[config.mk]
export PLATFORM = asap7
export DESIGN_NAME = ahb_cmd_master
export DESIGN_NICKNAME = d
export VERILOG_FILES = /design/src/rtl/ahb_apb_pkg.sv /design/src/rtl/ahb_cmd_master_cmd_fifo.sv /design/src/rtl/ahb_cmd_master.sv
export SDC_FILE = /design/constraint.sdc
export NUM_CORES = 1
export LEC_CHECK = 0
export BUFFER_PORTS_ARGS = -buffer_cell BUFx2_ASAP7_75t_R
export CAP_MARGIN = 10
export CORE_ASPECT_RATIO = 0.75
export CORE_MARGIN = 1.2
export CORE_UTILIZATION = 59
export CORNER = BC
export CTS_CLUSTER_DIAMETER = 8
export CTS_CLUSTER_SIZE = 12
export DETAILED_ROUTE_END_ITERATION = 7
export PLACE_DENSITY = 0.82
export SLEW_MARGIN = 20
export SYNTH_ARGS = -nofsm -noshare
export SYNTH_HDL_FRONTEND = slang
export SYNTH_HIERARCHICAL = 1
export SYNTH_MINIMUM_KEEP_SIZE = 0
export SYNTH_SLANG_ARGS = --single-unit
[constraint.sdc]
# times in ps, capacitances in fF
create_clock -name HCLK -period 274 [get_ports HCLK]
set_input_delay 0 -clock HCLK [delete_from_list [all_inputs] [get_ports HCLK]]
set_output_delay 0 -clock HCLK [all_outputs]
set_load 2 [all_outputs]
[src/rtl/ahb_apb_pkg.sv]
// ahb_apb_pkg: shared widths, address field positions and command record
// for the AHB command master, the AHB-to-APB bridge and the APB slaves.
package ahb_apb_pkg;
    localparam int ADDR_W   = 7;
    localparam int DATA_W   = 32;
    localparam int PSEL_HI  = 6;
    localparam int PSEL_LO  = 5;
    localparam int PADDR_HI = 4;
    localparam int PADDR_LO = 0;

    typedef struct packed {
        logic              write;
        logic [ADDR_W-1:0] addr;
        logic [DATA_W-1:0] wdata;
    } cmd_t;

    localparam int CMD_W = $bits(cmd_t);
endpackage

[src/rtl/ahb_cmd_master_cmd_fifo.sv]
// cmd_fifo: synchronous FIFO with full/empty flags, reset to empty.
//   clk, rst     : clock, async active-high reset
//   push, din    : write request and data (ignored when full)
//   pop, dout    : read request (ignored when empty) and head data
//   full, empty  : occupancy flags
module cmd_fifo #(
    parameter int DEPTH = 4,
    parameter int WIDTH = 8
) (
    input  logic             clk,
    input  logic             rst,
    input  logic             push,
    input  logic [WIDTH-1:0] din,
    input  logic             pop,
    output logic [WIDTH-1:0] dout,
    output logic             full,
    output logic             empty
);
    localparam int AW = $clog2(DEPTH);

    logic [WIDTH-1:0] mem [DEPTH];
    logic [AW:0]      wr_ptr, rd_ptr;
    logic             do_push, do_pop;

    // the extra pointer bit distinguishes a full wrap from empty
    assign full    = (wr_ptr[AW] != rd_ptr[AW]) && (wr_ptr[AW-1:0] == rd_ptr[AW-1:0]);
    assign empty   = wr_ptr == rd_ptr;
    assign do_push = push && !full;
    assign do_pop  = pop && !empty;
    assign dout    = mem[rd_ptr[AW-1:0]];

    always_ff @(posedge clk or posedge rst) begin
        if (rst) begin
            wr_ptr <= '0;
            rd_ptr <= '0;
        end else begin
            if (do_push) wr_ptr <= wr_ptr + 1'b1;
            if (do_pop) rd_ptr <= rd_ptr + 1'b1;
        end
    end

    always_ff @(posedge clk) begin
        if (do_push) mem[wr_ptr[AW-1:0]] <= din;
    end
endmodule

[src/rtl/ahb_cmd_master.sv]
// ahb_cmd_master: AHB-Lite master issuing buffered read/write commands to
// the AHB-to-APB bridge, one response per completed transfer.
//   HCLK, RESET                         : clock, async active-high reset
//   cmd_valid/ready/write/addr/wdata    : command input (valid/ready)
//   rsp_valid/write/rdata               : response pulse, no backpressure
//   HSEL/HADDR/HWRITE/HREADY/HWDATA     : AHB-Lite master outputs
//   HREADYOUT, HRDATA                   : bridge ready and read data
module ahb_cmd_master
    import ahb_apb_pkg::*;
#(
    parameter int FIFO_DEPTH = 4,
    parameter int PIPELINE   = 1
) (
    input  logic              HCLK,
    input  logic              RESET,
    input  logic              cmd_valid,
    output logic              cmd_ready,
    input  logic              cmd_write,
    input  logic [ADDR_W-1:0] cmd_addr,
    input  logic [DATA_W-1:0] cmd_wdata,
    output logic              rsp_valid,
    output logic              rsp_write,
    output logic [DATA_W-1:0] rsp_rdata,
    output logic              HSEL,
    output logic [ADDR_W-1:0] HADDR,
    output logic              HWRITE,
    output logic              HREADY,
    output logic [DATA_W-1:0] HWDATA,
    input  logic              HREADYOUT,
    input  logic [DATA_W-1:0] HRDATA
);
    cmd_t              in_cmd, head;
    logic              full, empty, allow, accept, complete;
    logic              dp_valid, dp_write;
    logic [DATA_W-1:0] dp_wdata;

    assign in_cmd = '{write: cmd_write, addr: cmd_addr, wdata: cmd_wdata};

    cmd_fifo #(.DEPTH(FIFO_DEPTH), .WIDTH(CMD_W)) u_fifo (
        .clk  (HCLK),
        .rst  (RESET),
        .push (cmd_valid),
        .din  (in_cmd),
        .pop  (accept),
        .dout (head),
        .full (full),
        .empty(empty)
    );

    // without pipelining, a new address phase waits until the data phase drains
    assign allow     = (PIPELINE != 0) || !dp_valid;
    assign HSEL      = !empty && allow;
    assign HADDR     = HSEL ? head.addr : '0;
    assign HWRITE    = HSEL && head.write;
    assign HREADY    = HREADYOUT;
    assign HWDATA    = (dp_valid && dp_write) ? dp_wdata : '0;
    assign cmd_ready = !full;
    assign accept    = HSEL && HREADYOUT;
    assign complete  = dp_valid && HREADYOUT;

    always_ff @(posedge HCLK or posedge RESET) begin
        if (RESET) begin
            dp_valid  <= 1'b0;
            dp_write  <= 1'b0;
            dp_wdata  <= '0;
            rsp_valid <= 1'b0;
            rsp_write <= 1'b0;
            rsp_rdata <= '0;
        end else begin
            dp_valid  <= accept ? 1'b1 : (complete ? 1'b0 : dp_valid);
            dp_write  <= accept ? head.write : dp_write;
            dp_wdata  <= accept ? head.wdata : dp_wdata;
            rsp_valid <= complete;
            rsp_write <= complete && dp_write;
            rsp_rdata <= (complete && !dp_write) ? HRDATA : '0;
        end
    end
endmodule

=== Word-level counts from Yosys, hierarchy flattened ===
Memory sizes are Yosys's and may differ from the RTL's.
Index checks and enable logic that the tools add are counted.
W data, S select, Z words.

* Add/sub/neg operators: 2
* Eq/ne operators: 3
* Mux-type cells: 7
* Reduce and logical (&&, ||, !) cells: 13

{| class="wikitable"
|+ Operators by type and width
! cell !! count
|-
| $mux W32 || 2
|-
| $logic_and A1 B1 Y1 || 9
|-
| $mux W7 || 1
|-
| $add A3 B1 Y3 const B || 2
|-
| $mux W1 || 4
|-
| $eq A3 B3 Y1 || 1
|-
| $logic_not A1 Y1 || 3
|-
| $eq A2 B2 Y1 || 1
|-
| $reduce_bool A2 Y1 || 1
|-
| $ne A1 B1 Y1 || 1
|}

* Register bits: 74
* RAM bits: 160
* Word-level logic and storage cells: 34
* Memories: 1

{| class="wikitable"
|+ Memory list
! memory !! depth !! width !! read ports !! clocked after memory_dff !! write ports !! RTL line !! RTL
|-
| u_fifo.mem || 4 || 40 || 1 || 0 || 1 || ahb_cmd_master_cmd_fifo.sv:21 || <nowiki>logic [WIDTH-1:0] mem [DEPTH];</nowiki>
|}

=== Logic depth before layout (Yosys ltp) ===
Gate-level depths: netlist (run 1).

* Word-level depth: 6
* Depth in mapped cells: 10
* Depth with buffers taken out: 7

=== Modules after synthesis ===
Netlist (run 1), hierarchy kept.

{| class="wikitable"
|+ Modules (own cells, without submodules)
! module !! instances !! cells each !! area an instance (sq um) !! sequential area each (sq um)
|-
| cmd_fifo || 1 || 915 || 113.782 || 48.930
|-
| ahb_cmd_master || 1 || 304 || 44.134 || 25.777
|}

=== Worst setup path before layout (run 1) ===
No wires, ideal clock.

* Path type: register to register
* Start: reg u_fifo.wr_ptr[0]
* End: reg u_fifo.rd_ptr[2]
* Library setup time: 14.7 ps
* Arrival: 219.6 ps
* Path slack: 39.7 ps
* Stages on the path, launching flop included: 10
* Path buffers: 2
* Period minus slack after synthesis: 234.3 ps
* Cell sequence: DFFASRHQNx1 -> XOR2x1 -> OR2x2 -> NOR2x1 -> BUFx6f -> INVx6 -> AND2x4 -> BUFx12f -> OA211x2 -> XNOR2x2

* Longest elaborated chain between the ends: 4

{| class="wikitable"
|+ Ends and longest elaborated chain
! element !! RTL line !! RTL
|-
| from (decl) || ahb_cmd_master_cmd_fifo.sv:22 || <nowiki>logic [AW:0] wr_ptr, rd_ptr;</nowiki>
|-
| from (signal assigned) || ahb_cmd_master_cmd_fifo.sv:37 || <nowiki>if (do_push) wr_ptr <= wr_ptr + 1'b1;</nowiki>
|-
| $eq A3 B3 Y1 || ahb_cmd_master_cmd_fifo.sv:27 || <nowiki>assign empty = wr_ptr == rd_ptr;</nowiki>
|-
| net empty || ahb_cmd_master.sv:33 || <nowiki>logic full, empty, allow, accept, complete;</nowiki>
|-
| $logic_not A1 Y1 || ahb_cmd_master.sv:52 || <nowiki>assign HSEL = !empty && allow;</nowiki>
|-
| net HSEL || ahb_cmd_master.sv:24 || <nowiki>output logic HSEL,</nowiki>
|-
| $logic_and A1 B1 Y1 || ahb_cmd_master.sv:58 || <nowiki>assign accept = HSEL && HREADYOUT;</nowiki>
|-
| net accept || ahb_cmd_master.sv:33 ||
|-
| $logic_and A1 B1 Y1 || ahb_cmd_master_cmd_fifo.sv:29 || <nowiki>assign do_pop = pop && !empty;</nowiki>
|-
| to (signal assigned) || ahb_cmd_master_cmd_fifo.sv:38 || <nowiki>if (do_pop) rd_ptr <= rd_ptr + 1'b1;</nowiki>
|-
| to (decl) || ahb_cmd_master_cmd_fifo.sv:22 ||
|}

The timed path passes the listed nets, and every way through them passes these cells.
A chain may end at the register's enable or synchronous reset.

==> results of run 1 <==
## kinds of logic after synthesis
family,share of synthesized area [%]
simple gates,20.3
flops,47.3
buf+inv,11.2
xor+xnor,0.933
other cells,0.0554
compound gates,20.2
## report_power, final
part | internal (mW) | total, mW | switching (mW)
logic | 2.21 | 4.15 | 1.93
registers | 2.29 | 2.70 | 0.406
clock network | 0.423 | 0.867 | 0.444
## flip-flops by register name, indices dropped and copies added, names as in the netlist, 3 cells and up
signal         flops
dp_wdata          32
rsp_rdata         32
u_fifo/mem       160
u_fifo/rd_ptr      3
u_fifo/wr_ptr      3
## what timing repair did
item,in CTS,in global routing
gates cloned,1,0
gates resized for setup,0,3
endpoints found under the setup margin,2,9
hold buffers,306,119
hold endpoints to repair,251,87
setup buffers,0,1
## worst max-delay path by stage
stage	slack, ps	startpoint	to
detailed placement	24	u_fifo/rd_ptr[1]	u_fifo/mem[3][11]
global placement	29	u_fifo/rd_ptr[1]	u_fifo/mem[3][15]
CTS	0.5	u_fifo/rd_ptr[0]	HWRITE
global route	-34	u_fifo/rd_ptr[1]	HADDR[4]
finish	-25	u_fifo/rd_ptr[1]	HADDR[4]
floorplan	40	u_fifo/wr_ptr[0]	u_fifo/rd_ptr[2]
## through the flow
| stage | setup WS [ps] | utilization, % | power (mW) | hold WS [ps] | TNS (ps) |
|---|---|---|---|---|---|
| 5_1_grt | -33.8 | 79.0 | 7.94 | -0.487 | -223 |
| 2_1_floorplan | 39.7 | - | 6.07 | -2.38 | 0 |
| 6_report | -25.3 | 79.0 | 7.71 | 1.06 | -149 |
| 4_1_cts | 0.503 | 75.6 | 7.56 | -53.8 | 0 |
| 3_5_place_dp | 23.6 | 65.0 | 6.47 | 12.2 | 0 |
| 3_3_place_gp | 28.8 | 65.0 | 6.43 | 12.4 | 0 |
## layout make-up
cell class              instances  area share, %
inverters                     198           4.28
repair buffers                600           21.9
clock buffers                  37           2.35
tie cells                      74           1.58
flip-flops and latches        234           36.5
multi-input cells             696           31.9
well taps                     102           1.45
clock inverters                 1         0.0498
## worst max-delay path, cell delays in order, from the launching register on
cell and delay [ps]:
DFFASRHQNx1 51, BUFx24 28, NAND2x1 33, OA21x2 20, AO21x1 14, AND2x2 14, BUFx2 15
## cells in the mapped netlist
cell type and n:
DFFHQNx1 160, AOI21x1 2, NOR2x1 118, OR3x1 34, BUFx2 59, XOR2x2 1
AND2x4 1, BUFx6f 5, BUFx12f 10, OA31x2 1, NAND2x1 83, AO21x2 77
XOR2x1 2, OR2x2 3, XNOR2x2 6, INVx6 1, AND2x2 43, AND3x1 82
BUFx3 15, AO21x1 122, OR4x1 1, TIEHIx1 2, OA21x2 75, OA22x2 1
DFFASRHQNx1 74, INVx1 196, OA211x2 44, INVx3 1
## layer usage
metal / up-vias / global-route usage, % / share of wire, %
M7: - / 0 / 0
M1: 5005 / - / -
M4: 150 / 1.85 / 12
M6: 0 / 0 / 0
M3: 1013 / 24.8 / 50
M2: 6753 / 28.1 / 34
M5: 0 / 2.28 / 3.5
==> results.txt, run 1 <==
Status = finished with violations
Failing checks = negative setup slack
Synth unique cells = 28
Post-DP HPWL = 1960 um
Worst path required time = 274 ps
Worst flop-to-flop path startpoint = u_fifo/rd_ptr[1]
CP max FO = 82
Largest net degree at the start of global routing = 83
Total track usage = 11.7%
Area Overhead vs Synth = 29.8%
FF+latch area = 74.7 um^2
Endpoints failing setup = 7
Skew final = 5.21 ps
Worst Slack Setup Final = -25.3 ps
Post-Place Cells = 1477
Max-capacitance violation count = 0
Hold WC Path Type = primary input to flip-flop
Cell count after synthesis = 1219
Routed via count = 12900
Routed length on M4 = 457 um
Clock buffer depth = 3
Layout cell share with drive strength beyond 1 = 48.5%
CTS tree = done
Avg Cell Area, Syn = 0.130 um^2
TritonRoute pass-1 iters = 4
Die X = 21.3 um
Peak supply drop = 14.0 mV
WP data arrival = 299 ps
Post-DP Area = 169 um^2
Vias per inst = 6.65
Post-synthesis cell area = 158 um^2
Detailed Route Iter0 Violations = 306
Hold_sp = cmd_valid
Final #Nets = 1903
M3 wire length = 1970 um
M2 Routed Length = 1350 um
Reg clk slew, reported paths = 15 ps
First-pass GRT wire length = 5560 um
PortBufs = 152
Reg2Reg Capture Point = u_fifo/mem[3][21]
Cell row count = 51
Area of the die = 353 um^2
Vias in the first global route = 11300
Crit share post-route = 109%
Routability cong. = 0.545
Slew at the pin with the worst max-slew slack = 171 ps
Clock Latency Late Sink = 71 ps
Hold path depth = 5
Core footprint = 260 um^2
Clock Tree Root = BUFx4
Synth top area cells = DFFHQNx1, DFFASRHQNx1, AO21x1
Total gr overflow = 0
Startpoint Class = flip-flop
Design area = 205 um^2
Leak = 115 nW
Detailed-route wire length = 3910 um
# diodes = 0
Setup crit end kind = primary output
Layout fillers = 1197
Synth top area share = 29.5%
Hold Fails Final Rpt = 0
Fmax = 3.34 GHz
Normalized max-slew margin = 46.5%
Chip Height = 16.6 um
Num CTS Buffers = 23
Antenna Nets Post-Route = 0
I/O pin count = 153
Synth warnings = 33
Seq/Total Area, Yosys = 47.3%
Kind of critical path = flip-flop to primary output
Clock sinks = 234
R2R cell count = 7
CTS H-tree lvls = 1
Min cycle time layout = 299 ps
Most frequent cells in the layout = BUFx2, INVx1, DFFHQNx1
Reg-to-reg setup timing slack = 16 ps
DRC errors left = 0
Initial Util = 60.9%
Multi-input gate area = 65.4 um^2
Hold endpoint = u_fifo/wr_ptr[2]
Non-Filler Instances = 1942
Cell taking the most area after synthesis = DFFHQNx1
Power density cells = 37600 nW/um^2
DR WL/cell = 2.01 um
Synthesized flop and latch total = 234
Max-slew violations = 0
Commonest non-fill, non-tap cell in the layout = BUFx2
Power figures use the tool's default switching activity.
==> run 2: changes to the inputs <==
--- a/config.mk
+++ b/config.mk
@@ -14,7 +14,7 @@
 export CTS_CLUSTER_DIAMETER = 8
 export CTS_CLUSTER_SIZE = 12
 export DETAILED_ROUTE_END_ITERATION = 7
-export PLACE_DENSITY = 0.82
+export PLACE_DENSITY = 0.91
 export SLEW_MARGIN = 20
 export SYNTH_ARGS = -nofsm -noshare
 export SYNTH_HDL_FRONTEND = slang
==> results.txt, run 2 (synthesis gave the netlist of run 1 again) <==
Leak = 116 nW (was 115 nW)
Layout fillers = 1068 (was 1197)
Multi-input gate area = 65.4 um^2 (unchanged)
Detailed Route Iter0 Violations = 318 (was 306)
Setup WS pre-CTS = 38.3 ps (was 23.6 ps)
Final hold slack = 2.89 ps (was 1.06 ps)
Clock buffer depth = 3 (unchanged)
CP Launch Point = u_fifo/rd_ptr[1] (unchanged)
Failing checks = negative setup slack (unchanged)
PortBufs = 152 (unchanged)
Num CTS Buffers = 23 (unchanged)
Final #Nets = 1929 (was 1903)
Total gr overflow = 0 (unchanged)
Crit share post-route = 105% (was 109%)
Chip Height = 16.6 um (unchanged)
CTS H-tree lvls = 1 (unchanged)
Clock Latency Late Sink = 74 ps (was 71 ps)
Slew at the pin with the worst max-slew slack = 162 ps (was 171 ps)
Total power = 7.77 mW (was 7.71 mW)
CP max FO = 82 (unchanged)
DR WL/cell = 2.09 um (was 2.01 um)
Setup crit end kind = primary output (unchanged)
Skew final = 6.74 ps (was 5.21 ps)
Max-capacitance violation count = 0 (unchanged)
Post-DP HPWL = 2090 um (was 1960 um)
Non-Filler Instances = 1970 (was 1942)
Worst flop-to-flop path startpoint = u_fifo/rd_ptr[1] (unchanged)
Worst path required time = 274 ps (about the same)
Normalized max-slew margin = 49.4% (was 46.5%)
Max-slew violations = 0 (unchanged)
Most frequent cells in the layout = BUFx2, INVx1, DFFHQNx1 (unchanged)
Cell family with the largest share of critical-path delay = compound AO/OA/AOI/OAI gates (was flip-flops)
Cell row count = 51 (unchanged)
CTS tree = done (unchanged)
I/O pin count = 153 (unchanged)
Hold Fails Final Rpt = 0 (unchanged)
Crit path buf inv count = 2 (unchanged)
Detailed-route wire length = 4130 um (was 3910 um)
M4 usage = 2.10% (was 1.85%)
Area of the die = 353 um^2 (unchanged)
Worst Slack Setup Final = -14.1 ps (was -25.3 ps)
Area Overhead vs Synth = 30.9% (was 29.8%)
CP max stage cell = DFFASRHQNx1 (unchanged)
Initial Util = 60.9% (unchanged)
Commonest non-fill, non-tap cell in the layout = BUFx2 (unchanged)
Power density cells = 37600 nW/um^2 (about the same)
Peak supply drop = 14.1 mV (was 14.0 mV)
Hold WC Path Type = primary input to asynchronous set/reset pin (was primary input to flip-flop)
Vias in the first global route = 11600 (was 11300)
Fmax = 3.47 GHz (was 3.34 GHz)
Reg clk slew, reported paths = 15 ps (about the same)
DRC errors left = 0 (unchanged)
Min cycle time layout = 288 ps (was 299 ps)
GR peak layer = M3 (was M2)
Max reg flops = 160 (unchanged)
Worst path cell trace = BUFx10 -> OA211x2 -> AO21x1 -> AND2x2 -> BUFx2 (was BUFx24 -> NAND2x1 -> OA21x2 -> AO21x1 -> AND2x2 -> BUFx2)
Core footprint = 260 um^2 (unchanged)
Reg-to-reg setup timing slack = 21 ps (was 16 ps)
Antenna Nets Post-Route = 0 (unchanged)
Endpoints failing setup = 7 (unchanged)
Post-Place Cells = 1481 (was 1477)
Total track usage = 11.7% (about the same)
Vias per inst = 6.76 (was 6.65)
TritonRoute pass-1 iters = 4 (unchanged)
Die X = 21.3 um (unchanged)
M2 Track Usage GR = 25.8% (was 28.1%)
Kind of critical path = flip-flop to primary output (unchanged)
First-pass GRT wire length = 5570 um (was 5560 um)
Layout cell share with drive strength beyond 1 = 49.4% (was 48.5%)
Clock Tree Root = BUFx4 (unchanged)
Startpoint Class = flip-flop (unchanged)
Routed via count = 13300 (was 12900)
Routing usage on M3 = 26.1% (was 24.8%)
FF+latch area = 74.7 um^2 (unchanged)
Status = finished with violations (unchanged)
Final Util = 79.7% (was 79.0%)
Routability cong. = 0.542 (was 0.545)
CP max stage delay = 52 ps (was 51 ps)
WP data arrival = 288 ps (was 299 ps)
# diodes = 0 (unchanged)
Largest net degree at the start of global routing = 83 (unchanged)
Clock sinks = 234 (unchanged)
run 2: power by group:
part           total [mW]  switching [mW]  internal, mW
Clock               0.881           0.451         0.430
Sequential           2.71           0.421          2.29
Combinational        4.18            1.96          2.22
run 2: worst min-delay path, stage by stage:
cell and delay [ps]:
BUFx2 10, BUFx2 12, BUFx2 12, BUFx2 12
BUFx2 12, BUFx2 14, INVx1 6, BUFx2 19
run 2: area by class of cell:
cell class / count / share of cell area, %
timing repair buffer: 626 / 22.5
tap: 102 / 1.44
inverter: 198 / 4.25
clock buffer: 38 / 2.37
tie: 74 / 1.57
multi-input combinational: 696 / 31.6
clock inverter: 2 / 0.0846
sequential: 234 / 36.1
run 2: path summary, 6_finish.rpt:
kind	to	cells after the start
min reg2reg	u_fifo/mem[2][39]	1
min	u_fifo/rd_ptr[2]	8
max	HWRITE	5
min in group HCLK	u_fifo/mem[3][32]	7
max in group asynchronous	rsp_rdata[11]	8
max reg2reg	dp_wdata[8]	8
run 2: metal layers:
layer | wire (um) | vias up | part of all wire [%]
M7 | 0 | - | 0
M6 | 0 | 0 | 0
M5 | 193 | 2 | 4.7
M4 | 477 | 193 | 12
M3 | 2170 | 1124 | 53
M2 | 1280 | 6947 | 31
M1 | - | 5059 | -
run 2: per-stage QoR:
step,setup TNS (ps),instance area (um^2)
CTS,0,196
detailed placement,0,169
floorplan,0,161
finish,-88.4,207
global placement,0,169
global route,-122,207
run 2: timing repair:
action | CTS | global route
setup endpoints to repair | 8 | 8
pin swaps | 0 | 1
gates resized for setup | 5 | 2
hold buffers | 306 | 142
setup buffers | 0 | 1
hold endpoints to repair | 306 | 103
